[src/rtl/ibuff_if.sv]
// Fetch-to-decode bundle for the instruction buffer: fetch line input, resteer/stall
// controls, and the head-of-buffer outputs that feed decode stage 1.
interface ibuff_if #(
  parameter int XLEN  = 32,
  parameter int DEPTH = 8
);
  logic                       fetch_valid;
  logic [2*XLEN-1:0]          fetch_line;
  logic [XLEN-1:0]            fetch_pc;
  logic [1:0]                 fetch_mask;
  logic                       fetch_exception;
  logic                       flush;
  logic                       d1_stall;
  logic                       ibuff_ready;
  logic                       IBuff_valid;
  logic [XLEN-1:0]            IBuff_out;
  logic [XLEN-1:0]            IBuff_pc;
  logic                       IBuff_exception;
  logic [$clog2(DEPTH):0]     count;

  modport master (
    output fetch_valid, fetch_line, fetch_pc, fetch_mask, fetch_exception, flush, d1_stall,
    input  ibuff_ready, IBuff_valid, IBuff_out, IBuff_pc, IBuff_exception, count
  );

  modport slave (
    input  fetch_valid, fetch_line, fetch_pc, fetch_mask, fetch_exception, flush, d1_stall,
    output ibuff_ready, IBuff_valid, IBuff_out, IBuff_pc, IBuff_exception, count
  );
endinterface

[src/rtl/ibuff.sv]
// Instruction buffer: circular FIFO taking up to two fetched words per cycle and
// delivering one per cycle in program order to decode; a flush discards everything.
module ibuff #(
  parameter int XLEN  = 32,
  parameter int DEPTH = 8
) (
  input  logic  clk,
  input  logic  rst,
  ibuff_if.slave bus
);
  localparam int PW = $clog2(DEPTH);
  localparam int CW = PW + 1;

  function automatic logic [1:0] popcount2(input logic [1:0] m);
    popcount2 = {1'b0, m[0]} + {1'b0, m[1]};
  endfunction

  logic [XLEN-1:0] instr_mem_r [DEPTH];
  logic [XLEN-1:0] pc_mem_r    [DEPTH];
  logic [DEPTH-1:0] exc_mem_r;
  logic [PW-1:0]   head_r;
  logic [PW-1:0]   tail_r;
  logic [CW-1:0]   count_r;

  logic            ready_s;
  logic            push_s;
  logic            pop_s;
  logic            dual_s;
  logic [1:0]      push_n_s;
  logic [PW-1:0]   tail_plus1_s;
  logic [XLEN-1:0] first_instr_s;
  logic [XLEN-1:0] first_pc_s;
  logic [XLEN-1:0] slot1_pc_s;
  logic [CW-1:0]   free_s;

  // Free-space, push/pop qualification and first-slot selection.
  always_comb begin
    free_s        = CW'(DEPTH) - count_r;
    ready_s       = (free_s >= CW'(2));
    push_s        = bus.fetch_valid && ready_s && (bus.fetch_mask != 2'b00);
    pop_s         = (count_r != CW'(0)) && !bus.d1_stall;
    dual_s        = (bus.fetch_mask == 2'b11);
    tail_plus1_s  = tail_r + PW'(1);
    slot1_pc_s    = bus.fetch_pc + XLEN'(4);
    if (push_s) begin
      push_n_s = popcount2(bus.fetch_mask);
    end else begin
      push_n_s = 2'b00;
    end
    // A lone slot1 lands at tail, so the first write picks slot1 whenever slot0 is absent.
    if (bus.fetch_mask[0]) begin
      first_instr_s = bus.fetch_line[XLEN-1:0];
      first_pc_s    = bus.fetch_pc;
    end else begin
      first_instr_s = bus.fetch_line[2*XLEN-1:XLEN];
      first_pc_s    = slot1_pc_s;
    end
  end

  // Entry storage; contents persist across reset and flush, only pointers are cleared.
  always_ff @(posedge clk) begin
    if (!rst && !bus.flush && push_s) begin
      instr_mem_r[tail_r] <= first_instr_s;
      pc_mem_r[tail_r]    <= first_pc_s;
      exc_mem_r[tail_r]   <= bus.fetch_exception;
      if (dual_s) begin
        instr_mem_r[tail_plus1_s] <= bus.fetch_line[2*XLEN-1:XLEN];
        pc_mem_r[tail_plus1_s]    <= slot1_pc_s;
        exc_mem_r[tail_plus1_s]   <= bus.fetch_exception;
      end
    end
  end

  // Pointer and occupancy update: reset over flush over push/pop.
  always_ff @(posedge clk) begin
    if (rst || bus.flush) begin
      head_r  <= PW'(0);
      tail_r  <= PW'(0);
      count_r <= CW'(0);
    end else begin
      if (push_s) begin
        tail_r <= tail_r + PW'(push_n_s);
      end
      if (pop_s) begin
        head_r <= head_r + PW'(1);
      end
      count_r <= count_r + CW'(push_n_s) - CW'(pop_s);
    end
  end

  // Head presentation reads the oldest entry directly, zeroed when empty.
  always_comb begin
    bus.ibuff_ready = ready_s;
    bus.count       = count_r;
    if (count_r != CW'(0)) begin
      bus.IBuff_valid     = 1'b1;
      bus.IBuff_out       = instr_mem_r[head_r];
      bus.IBuff_pc        = pc_mem_r[head_r];
      bus.IBuff_exception = exc_mem_r[head_r];
    end else begin
      bus.IBuff_valid     = 1'b0;
      bus.IBuff_out       = XLEN'(0);
      bus.IBuff_pc        = XLEN'(0);
      bus.IBuff_exception = 1'b0;
    end
  end
endmodule

[src/flat_wrapper.sv]
// flat-port wrapper written by rule: the top's interface ports become plain ports
module ibuff_flat 
#(
  parameter int XLEN  = 32,
  parameter int DEPTH = 8
)
  (clk, rst, bus_fetch_valid, bus_fetch_line, bus_fetch_pc, bus_fetch_mask, bus_fetch_exception, bus_flush, bus_d1_stall, bus_ibuff_ready, bus_IBuff_valid, bus_IBuff_out, bus_IBuff_pc, bus_IBuff_exception, bus_count);
  ibuff_if #(.XLEN(XLEN), .DEPTH(DEPTH)) bus_i ();
  input  logic clk;
  input  logic rst;
  input wire logic [$bits(bus_i.fetch_valid)-1:0] bus_fetch_valid;
  input wire logic [$bits(bus_i.fetch_line)-1:0] bus_fetch_line;
  input wire logic [$bits(bus_i.fetch_pc)-1:0] bus_fetch_pc;
  input wire logic [$bits(bus_i.fetch_mask)-1:0] bus_fetch_mask;
  input wire logic [$bits(bus_i.fetch_exception)-1:0] bus_fetch_exception;
  input wire logic [$bits(bus_i.flush)-1:0] bus_flush;
  input wire logic [$bits(bus_i.d1_stall)-1:0] bus_d1_stall;
  output wire logic [$bits(bus_i.ibuff_ready)-1:0] bus_ibuff_ready;
  output wire logic [$bits(bus_i.IBuff_valid)-1:0] bus_IBuff_valid;
  output wire logic [$bits(bus_i.IBuff_out)-1:0] bus_IBuff_out;
  output wire logic [$bits(bus_i.IBuff_pc)-1:0] bus_IBuff_pc;
  output wire logic [$bits(bus_i.IBuff_exception)-1:0] bus_IBuff_exception;
  output wire logic [$bits(bus_i.count)-1:0] bus_count;
  assign bus_i.fetch_valid = bus_fetch_valid;
  assign bus_i.fetch_line = bus_fetch_line;
  assign bus_i.fetch_pc = bus_fetch_pc;
  assign bus_i.fetch_mask = bus_fetch_mask;
  assign bus_i.fetch_exception = bus_fetch_exception;
  assign bus_i.flush = bus_flush;
  assign bus_i.d1_stall = bus_d1_stall;
  assign bus_ibuff_ready = bus_i.ibuff_ready;
  assign bus_IBuff_valid = bus_i.IBuff_valid;
  assign bus_IBuff_out = bus_i.IBuff_out;
  assign bus_IBuff_pc = bus_i.IBuff_pc;
  assign bus_IBuff_exception = bus_i.IBuff_exception;
  assign bus_count = bus_i.count;
  ibuff #(.XLEN(XLEN), .DEPTH(DEPTH)) u_core (.clk(clk), .rst(rst), .bus(bus_i));
endmodule
[config.mk]
export PLATFORM = ihp-sg13g2
export DESIGN_NAME = ibuff_flat
export DESIGN_NICKNAME = d
export VERILOG_FILES = /design/src/rtl/ibuff_if.sv /design/src/rtl/ibuff.sv /design/src/flat_wrapper.sv
export SDC_FILE = /design/constraint.sdc
export NUM_CORES = 1
export LEC_CHECK = 0
export BUFFER_PORTS_ARGS = -buffer_cell sg13g2_buf_2
export CAP_MARGIN = 20
export CORE_ASPECT_RATIO = 1.75
export CORE_MARGIN = 30
export CORE_UTILIZATION = 48
export DETAILED_ROUTE_END_ITERATION = 7
export PLACE_DENSITY_LB_ADDON = 0.25
export SLEW_MARGIN = 20
export SYNTH_ARGS = -nofsm -noshare
export SYNTH_HDL_FRONTEND = slang
export SYNTH_SLANG_ARGS = --single-unit
[constraint.sdc]
create_clock -name clk -period 2.1 [get_ports clk]
set_clock_uncertainty 0.05 [all_clocks]
set_input_delay 0.315 -clock clk [delete_from_list [all_inputs] [get_ports clk]]
set_output_delay 0.315 -clock clk [all_outputs]
set_load 0.01 [all_outputs]
==> results of run 1 <==
## layout make-up
class                           instances  share of cell area, %
Timing Repair Buffer                  753                   10.2
Sequential cell                       533                   38.8
Clock buffer                           98                   6.58
Tie cell                              533                   5.75
Inverter                              199                   1.62
Multi-Input combinational cell       2193                   37.0
## worst reg2reg max path: cells and delay by family, from the launching register on
kind	cells	stage delay (ns)
flip-flops	1	0.27
buffers and inverters	4	0.65
AND/OR/NAND/NOR	2	0.29
AO/OA/AOI/OAI	3	0.54
## per-layer routing
| metal | vias to the layer above | GRT usage [%] | share of wire [%] |
|---|---|---|---|
| Metal3 | 1370 | 15.2 | 38 |
| Metal1 | 13700 | - | - |
| Metal4 | 16 | 1.15 | 8.4 |
| Metal2 | 13300 | 30.9 | 53 |
| Metal5 | - | 0 | 0.090 |
## power by group through the flow
stage          Sequential, mW  Combinational, mW  Clock, mW
3_5_place_dp             15.8               2.85          0
4_1_cts                  15.7               2.90       10.1
3_3_place_gp             15.7               2.81          0
6_report                 15.7               2.92       10.1
5_1_grt                  15.7               3.23       10.4
2_1_floorplan            15.6               2.10          0
## cells in the mapped netlist
master	count	area share, %
a21o_1	11	0.25
a21oi_1	158	2.5
a21oi_2	1	0.026
a221oi_1	9	0.23
a22oi_1	331	6.3
and2_1	21	0.34
and3_1	7	0.16
and4_1	7	0.18
buf_1	181	2.3
buf_16	3	0.24
buf_2	154	2.5
buf_4	73	1.9
buf_8	31	1.3
dfrbpq_1	533	46
inv_1	197	1.9
inv_2	2	0.026
mux2_1	56	1.8
mux4_1	130	8.7
nand2_1	319	4.1
nand2_2	2	0.038
nand2b_1	169	2.7
nand2b_2	1	0.026
nand3_1	33	0.53
nand4_1	20	0.38
nor2_1	139	1.8
nor2_2	10	0.19
nor2b_1	15	0.24
nor3_1	18	0.29
nor3_2	7	0.20
nor4_1	7	0.13
nor4_2	6	0.23
o21ai_1	602	9.6
or2_1	7	0.11
or3_1	2	0.045
or4_1	2	0.051
tiehi	1	0.013
xnor2_1	100	2.6
xor2_1	3	0.077
## cell families (layout without fill, tap and decap cells)
logic type | Yosys count | after routing | share of synthesized area (%)
AO/OA/AOI/OAI | 1112 | 1112 | 19.0
XOR/XNOR | 103 | 103 | 2.64
buffers and inverters | 641 | 1050 | 10.1
flip-flops | 533 | 533 | 46.0
multiplexers | 186 | 186 | 10.5
other | 1 | 533 | 0.0128
AND/OR/NAND/NOR | 792 | 792 | 11.7
## timing repair
item                       in CTS  in global routing
resized for setup               8                 13
hold buffers                    0                  0
setup buffers                   2                  0
setup endpoints to repair      26                 44
## sequential cells by signal, indices dropped and copies added (netlist names), named ones only
signal              cells
u_core.exc_mem_r        8
u_core.instr_mem_r    256
u_core.tail_r           3
u_core.pc_mem_r       256
u_core.bus.count        4
u_core.head_r           3
## worst paths after layout
kind	from	end	slack, ns	cells after the start
setup / recovery	u_core.bus.count[3]	u_core.pc_mem_r[0][22]	0.17	9
hold / removal	bus_fetch_pc[31]	u_core.pc_mem_r[0][31]	0.18	3
setup reg to reg	u_core.bus.count[3]	u_core.pc_mem_r[0][22]	0.17	9
hold reg to reg	u_core.instr_mem_r[4][21]	u_core.instr_mem_r[4][21]	0.23	2
## metrics by stage
step	hold WS (ns)	utilization, %	area, µm²	power, mW
after detailed placement	0.226	53.4	62700	18.6
after CTS	0.112	57.2	67200	28.6
final	0.175	57.2	67200	28.6
after floorplan	0.212	-	60600	17.7
after global routing	0.100	57.2	67200	29.4
after global placement	0.221	53.4	62700	18.5
==> out/results.txt, run 1 <==
Crit. End Element - flop
WL final - 147 mm
Remaining antenna violation count - 0
Combinational Power Share - 10.2%
I/O Buffers - 174
Tmin final - 1.93 ns
RSZ-0062 raised after global routing - true
Synth cell types - 38
Largest net degree at the start of global routing - 17
Final GP Congestion - 0.532
Setup TNS Final - 0 ns
Setup Slack @ Placement - 0.0300 ns
Max-fanout violation count - 1
First-pass GRT wire length - 213 mm
Critical path launch point type - flop
Crit path arrival time - 2.09 ns
Final Instance Count excl. Fillers - 4309
Layout area overhead - 18.5%
CP Cell Sequence - nor2b_1 -> a221oi_1 -> buf_2 -> buf_1 -> a22oi_1 -> buf_8 -> buf_1 -> nor3_1 -> a21o_1
DR WL Metal4 - 12.4 mm
Rows - 120
WL Metal2 - 78.8 mm
CTS tree - done
Critical Path Slowest Stage Cell - dfrbpq_1
Yosys warning count - 1
Layout cell share with drive strength beyond 1 - 11.8%
Total track usage - 11.4%
Synthesized cell area - 0.0567 mm²
Worst Path Buf+Inv - 4
Remaining DRCs - 0
Sequential fraction of the synthesis area - 46.0%
Multi-input gate area - 0.0249 mm²
PwrDens - 426 mW/mm²
HPWL Detailed - 116 mm
Final hold vios - 0
Post-DR vias/cell - 6.58
CP max FO - 8
Commonest non-fill, non-tap cell in the layout - o21ai_1
Max_cap viols - 0
Rel. slew slack - 83.9%
FF+latch count, synth - 533
Leakage power - 3540 nW
Slew @ Worst Pin - 0.405 ns
DIE HEIGHT - 515 µm
Total core area - 0.118 mm²
CP Data Required Time - 2.26 ns
Final max-slew violation count - 0
Slack of the critical path - 0.170 ns
VDD IR max - 15300 µV
Status - complete, but fails checks
DIE AREA - 0.165 mm²
Initial drt markers - 2087
Chip Width - 320 µm
Commonest non-fill, non-tap cells in the layout - 602 x o21ai_1, 533 x tiehi, 531 x dfrbpq_1
Htree depth - 4
Cells after synthesis - 3368
DR vias - 28400
Routed len/inst - 34.2 µm
NetSw - 5.31 mW
Avg Cell Area, Syn - 16.8 µm²
Placed Cells - 4209
Final Cycle Share - 91.9%
Root buf cell - buf_16
Count of final setup violators - 0
CTS buffer count - 84
Clk sinks - 533
Crit-path most repeated cell - buf_1
# fillers - 6340
Initial antenna violation count - 0
Congestion Overflow GR - 0
Skew-Pair Late Insertion Delay - 0.33 ns
P_int - 23.3 mW
Fmax - 518 MHz
Well Taps - 0
Reg area - 0.0261 mm²
Crit path max-delay family - buffers and inverters
DR WL Metal3 - 56.0 mm
Final nets - 4401
I/O pins - 175
Sequential Power Share - 54.7%
Antenna diode count - 0
Clock-pin slew on the worst setup and hold paths - 0.03 ns
WS Path Type - reg2reg
Failing checks - max-fanout violations
CP max stage delay - 0.27 ns
Worst Hold Class - in2reg
Vias in the first global route - 26800
Clock network power share - 35.1%
Starting Density - 48.2%
Switching portion of total power - 18.5%
TritonRoute pass-1 iters - 6
Clock Tree Buf Depth - 3
No activity file was read; power rests on OpenSTA's default activity.
==> run 2: changes to the inputs <==
--- a/config.mk
+++ b/config.mk
@@ -7,9 +7,9 @@
 export LEC_CHECK = 0
 export BUFFER_PORTS_ARGS = -buffer_cell sg13g2_buf_2
 export CAP_MARGIN = 20
-export CORE_ASPECT_RATIO = 1.75
 export CORE_MARGIN = 30
-export CORE_UTILIZATION = 48
+export CORE_UTILIZATION = 30
+export CTS_CLUSTER_DIAMETER = 120
 export DETAILED_ROUTE_END_ITERATION = 7
 export PLACE_DENSITY_LB_ADDON = 0.25
 export SLEW_MARGIN = 20
==> run 2 against run 1 <==
Compared with the run above: the flow still finishes with violations (max-fanout violations); combinational power hardly changed; final cell count is 0.30% lower; via count is 5.5% lower; register-to-register slack hardly changed; critical path depth is 3 lower; total power is 0.72% higher; die area is 49% higher; clock-buffer cell count is 1 higher; setup slack hardly changed; maximum frequency hardly changed.
==> out/results.txt, run 2 (synthesis results as in run 1) <==
Status - complete, but fails checks
Failing checks - max-fanout violations
Leakage power - 7850 nW (+120%)
Crit-path most repeated cell - buf_2
Final nets - 4388 (-0.30%)
Combinational Power Share - 10.1% (about the same)
NetSw - 5.41 mW (+1.9%)
Switching portion of total power - 18.8% (+0.22 points)
CP max FO - 8 (unchanged)
Layout cell share with drive strength beyond 1 - 11.6% (-0.22 points)
Worst Path Buf+Inv - 3 (-1)
Rows - 114 (-5.0%)
Total track usage - 7.94% (-3.4 points)
CP Data Required Time - 1.74 ns (-0.52 ns)
First-pass GRT wire length - 220 mm (+3.0%)
Congestion Overflow GR - 0 (unchanged)
DIE AREA - 0.245 mm² (+49%)
Final hold vios - 0 (unchanged)
DR vias - 26800 (-5.5%)
Skew-Pair Late Insertion Delay - 0.35 ns (+0.02 ns)
Well Taps - 0 (unchanged)
CTS buffer count - 85 (+1.2%)
Commonest non-fill, non-tap cell in the layout - o21ai_1
Commonest non-fill, non-tap cells in the layout - 602 x o21ai_1, 533 x tiehi, 531 x dfrbpq_1
HPWL Detailed - 119 mm (+3.0%)
PwrDens - 428 mW/mm² (+0.55%)
CP Cell Sequence - buf_4 -> buf_2 -> mux4_1 -> nand2_1 -> a21oi_1 -> buf_2
Critical path launch point type - flop
Critical Path Slowest Stage Cell - dfrbpq_2
Remaining DRCs - 0 (unchanged)
Initial drt markers - 1363 (-35%)
Slew @ Worst Pin - 0.398 ns (-0.00676 ns)
Slack of the critical path - 0.170 ns (+0.000121 ns)
Layout area overhead - 18.7%
Final Cycle Share - 91.9% (about the same)
Crit path arrival time - 1.56 ns (-0.53 ns)
VDD IR max - 16800 µV (+10%)
Worst r2r src - u_core.bus.count[3]
Total core area - 0.187 mm² (+59%)
WL final - 153 mm (+3.6%)
Clock Tree Buf Depth - 3 (unchanged)
Count of final setup violators - 0 (unchanged)
Crit. End Element - output pin
Starting Density - 30.3% (-18 points)
Max_cap viols - 0 (unchanged)
Sequential Power Share - 54.5% (-0.2 points)
Final GP Congestion - 0.482 (-9.2%)
DIE HEIGHT - 495 µm (-3.9%)
Vias in the first global route - 27500 (+2.4%)
RSZ-0062 raised after global routing - false
Setup Slack @ Placement - 0.0399 ns (+0.00983 ns)
Crit path max-delay family - buffers and inverters
CP max stage delay - 0.27 ns (about the same)
Clock network power share - 35.5% (+0.4 points)
RR Endpoint - u_core.pc_mem_r[0][18]
Max-fanout violation count - 1 (unchanged)
Largest net degree at the start of global routing - 17 (unchanged)
Initial antenna violation count - 0 (unchanged)
TritonRoute pass-1 iters - 5 (-1)
Top Registers - u_core.instr_mem_r (256), u_core.pc_mem_r (256), u_core.exc_mem_r (8)
Antenna diode count - 0 (unchanged)
I/O pins - 175 (unchanged)
CTS tree - done
FF-to-FF path depth - 9 (unchanged)
Chip Width - 495 µm (+55%)
CP Capture Point - bus_IBuff_out[26]
Htree depth - 4 (unchanged)
Remaining antenna violation count - 0 (unchanged)
Fmax - 518 MHz (about the same)
Root buf cell - buf_16
Tmin final - 1.93 ns (-0.000121 ns)
Worst Hold Class - in2reg
I/O Buffers - 174 (unchanged)
WS Path Type - reg2out
Post-DR vias/cell - 6.24 (-5.2%)
CP Depth - 6 (-3)
Final max-slew violation count - 0 (unchanged)
Rel. slew slack - 84.1% (+0.27 points)
# fillers - 12000 (+89%)
Clk sinks - 533 (unchanged)
Clock-pin slew on the worst setup and hold paths - 0.03 ns (about the same)
R2r setup slk - 0.18 ns (about the same)
P_int - 23.4 mW (+0.43%)
Routed len/inst - 35.5 µm (+3.9%)
Setup TNS Final - 0 ns (unchanged)
-- run 2: cell types whose count changed in the layout (fill, tap and decap cells not counted), sizes merged --
cell / delta
buf: -13
-- run 2: power groups by stage --
stage | combinational, mW | clock [mW] | sequential [mW]
2_1_floorplan | 2.10 | 0 | 15.6
3_3_place_gp | 2.85 | 0 | 15.8
3_5_place_dp | 2.87 | 0 | 15.8
4_1_cts | 2.90 | 10.3 | 15.7
5_1_grt | 3.25 | 10.7 | 15.8
6_report | 2.90 | 10.2 | 15.7
-- run 2: worst min-delay path by stage --
stage | from | cells past startpoint | to
2_1_floorplan | u_core.pc_mem_r[4][11] | 2 | u_core.pc_mem_r[4][11]
3_3_place_gp | u_core.pc_mem_r[4][29] | 2 | u_core.pc_mem_r[4][29]
3_5_place_dp | u_core.pc_mem_r[4][22] | 2 | u_core.pc_mem_r[4][22]
4_1_cts | bus_fetch_exception | 2 | u_core.exc_mem_r[5]
5_1_grt | bus_fetch_exception | 2 | u_core.exc_mem_r[7]
6_report | bus_flush | 3 | u_core.tail_r[2]
-- run 2: area by class of cell --
| class | instances | area [µm²] | area share, % |
|---|---|---|---|
| flip-flops and latches | 533 | 26100 | 38.8 |
| tie cells | 533 | 3870 | 5.74 |
| repair buffers | 739 | 6900 | 10.2 |
| inverters | 199 | 1090 | 1.61 |
| clock buffers | 99 | 4490 | 6.67 |
| multi-input cells | 2193 | 24900 | 37.0 |
-- run 2: worst reg2reg max path: stages, from the launching register on --
cell and delay, ns:
dfrbpq_1 0.30, nor2b_1 0.13, a221oi_1 0.17, buf_2 0.14, buf_1 0.17, and3_1 0.17
buf_1 0.19, buf_1 0.25, a21oi_1 0.07, o21ai_1 0.13
-- run 2: timing repair --
action | in CTS | in global routing
hold buffers | 0 | 0
pin swaps | 0 | 3
endpoints found under the setup margin | 53 | 130
gates resized for setup | 8 | 16
setup buffers | 0 | 4
-- run 2: metrics by stage --
stage	utilization, %	total power [mW]	instance area, µm²	std cells	hold WS [ns]
after floorplan	-	17.7	60600	3900	0.212
after global placement	33.5	18.7	62800	4193	0.220
after detailed placement	33.5	18.7	62800	4193	0.226
after CTS	35.9	28.9	67300	4292	0.0786
after global routing	36.0	29.8	67400	4296	0.0375
final	36.0	28.9	67400	4296	0.139
-- run 2: layer usage --
metal | global-route usage [%] | wire length [µm] | vias to the layer above
Metal3 | 13.9 | 73400 | 601
Metal4 | 0.119 | 4580 | 7
Metal1 | - | - | 13600
Metal5 | 0 | 45 | -
Metal2 | 18.0 | 74700 | 12600
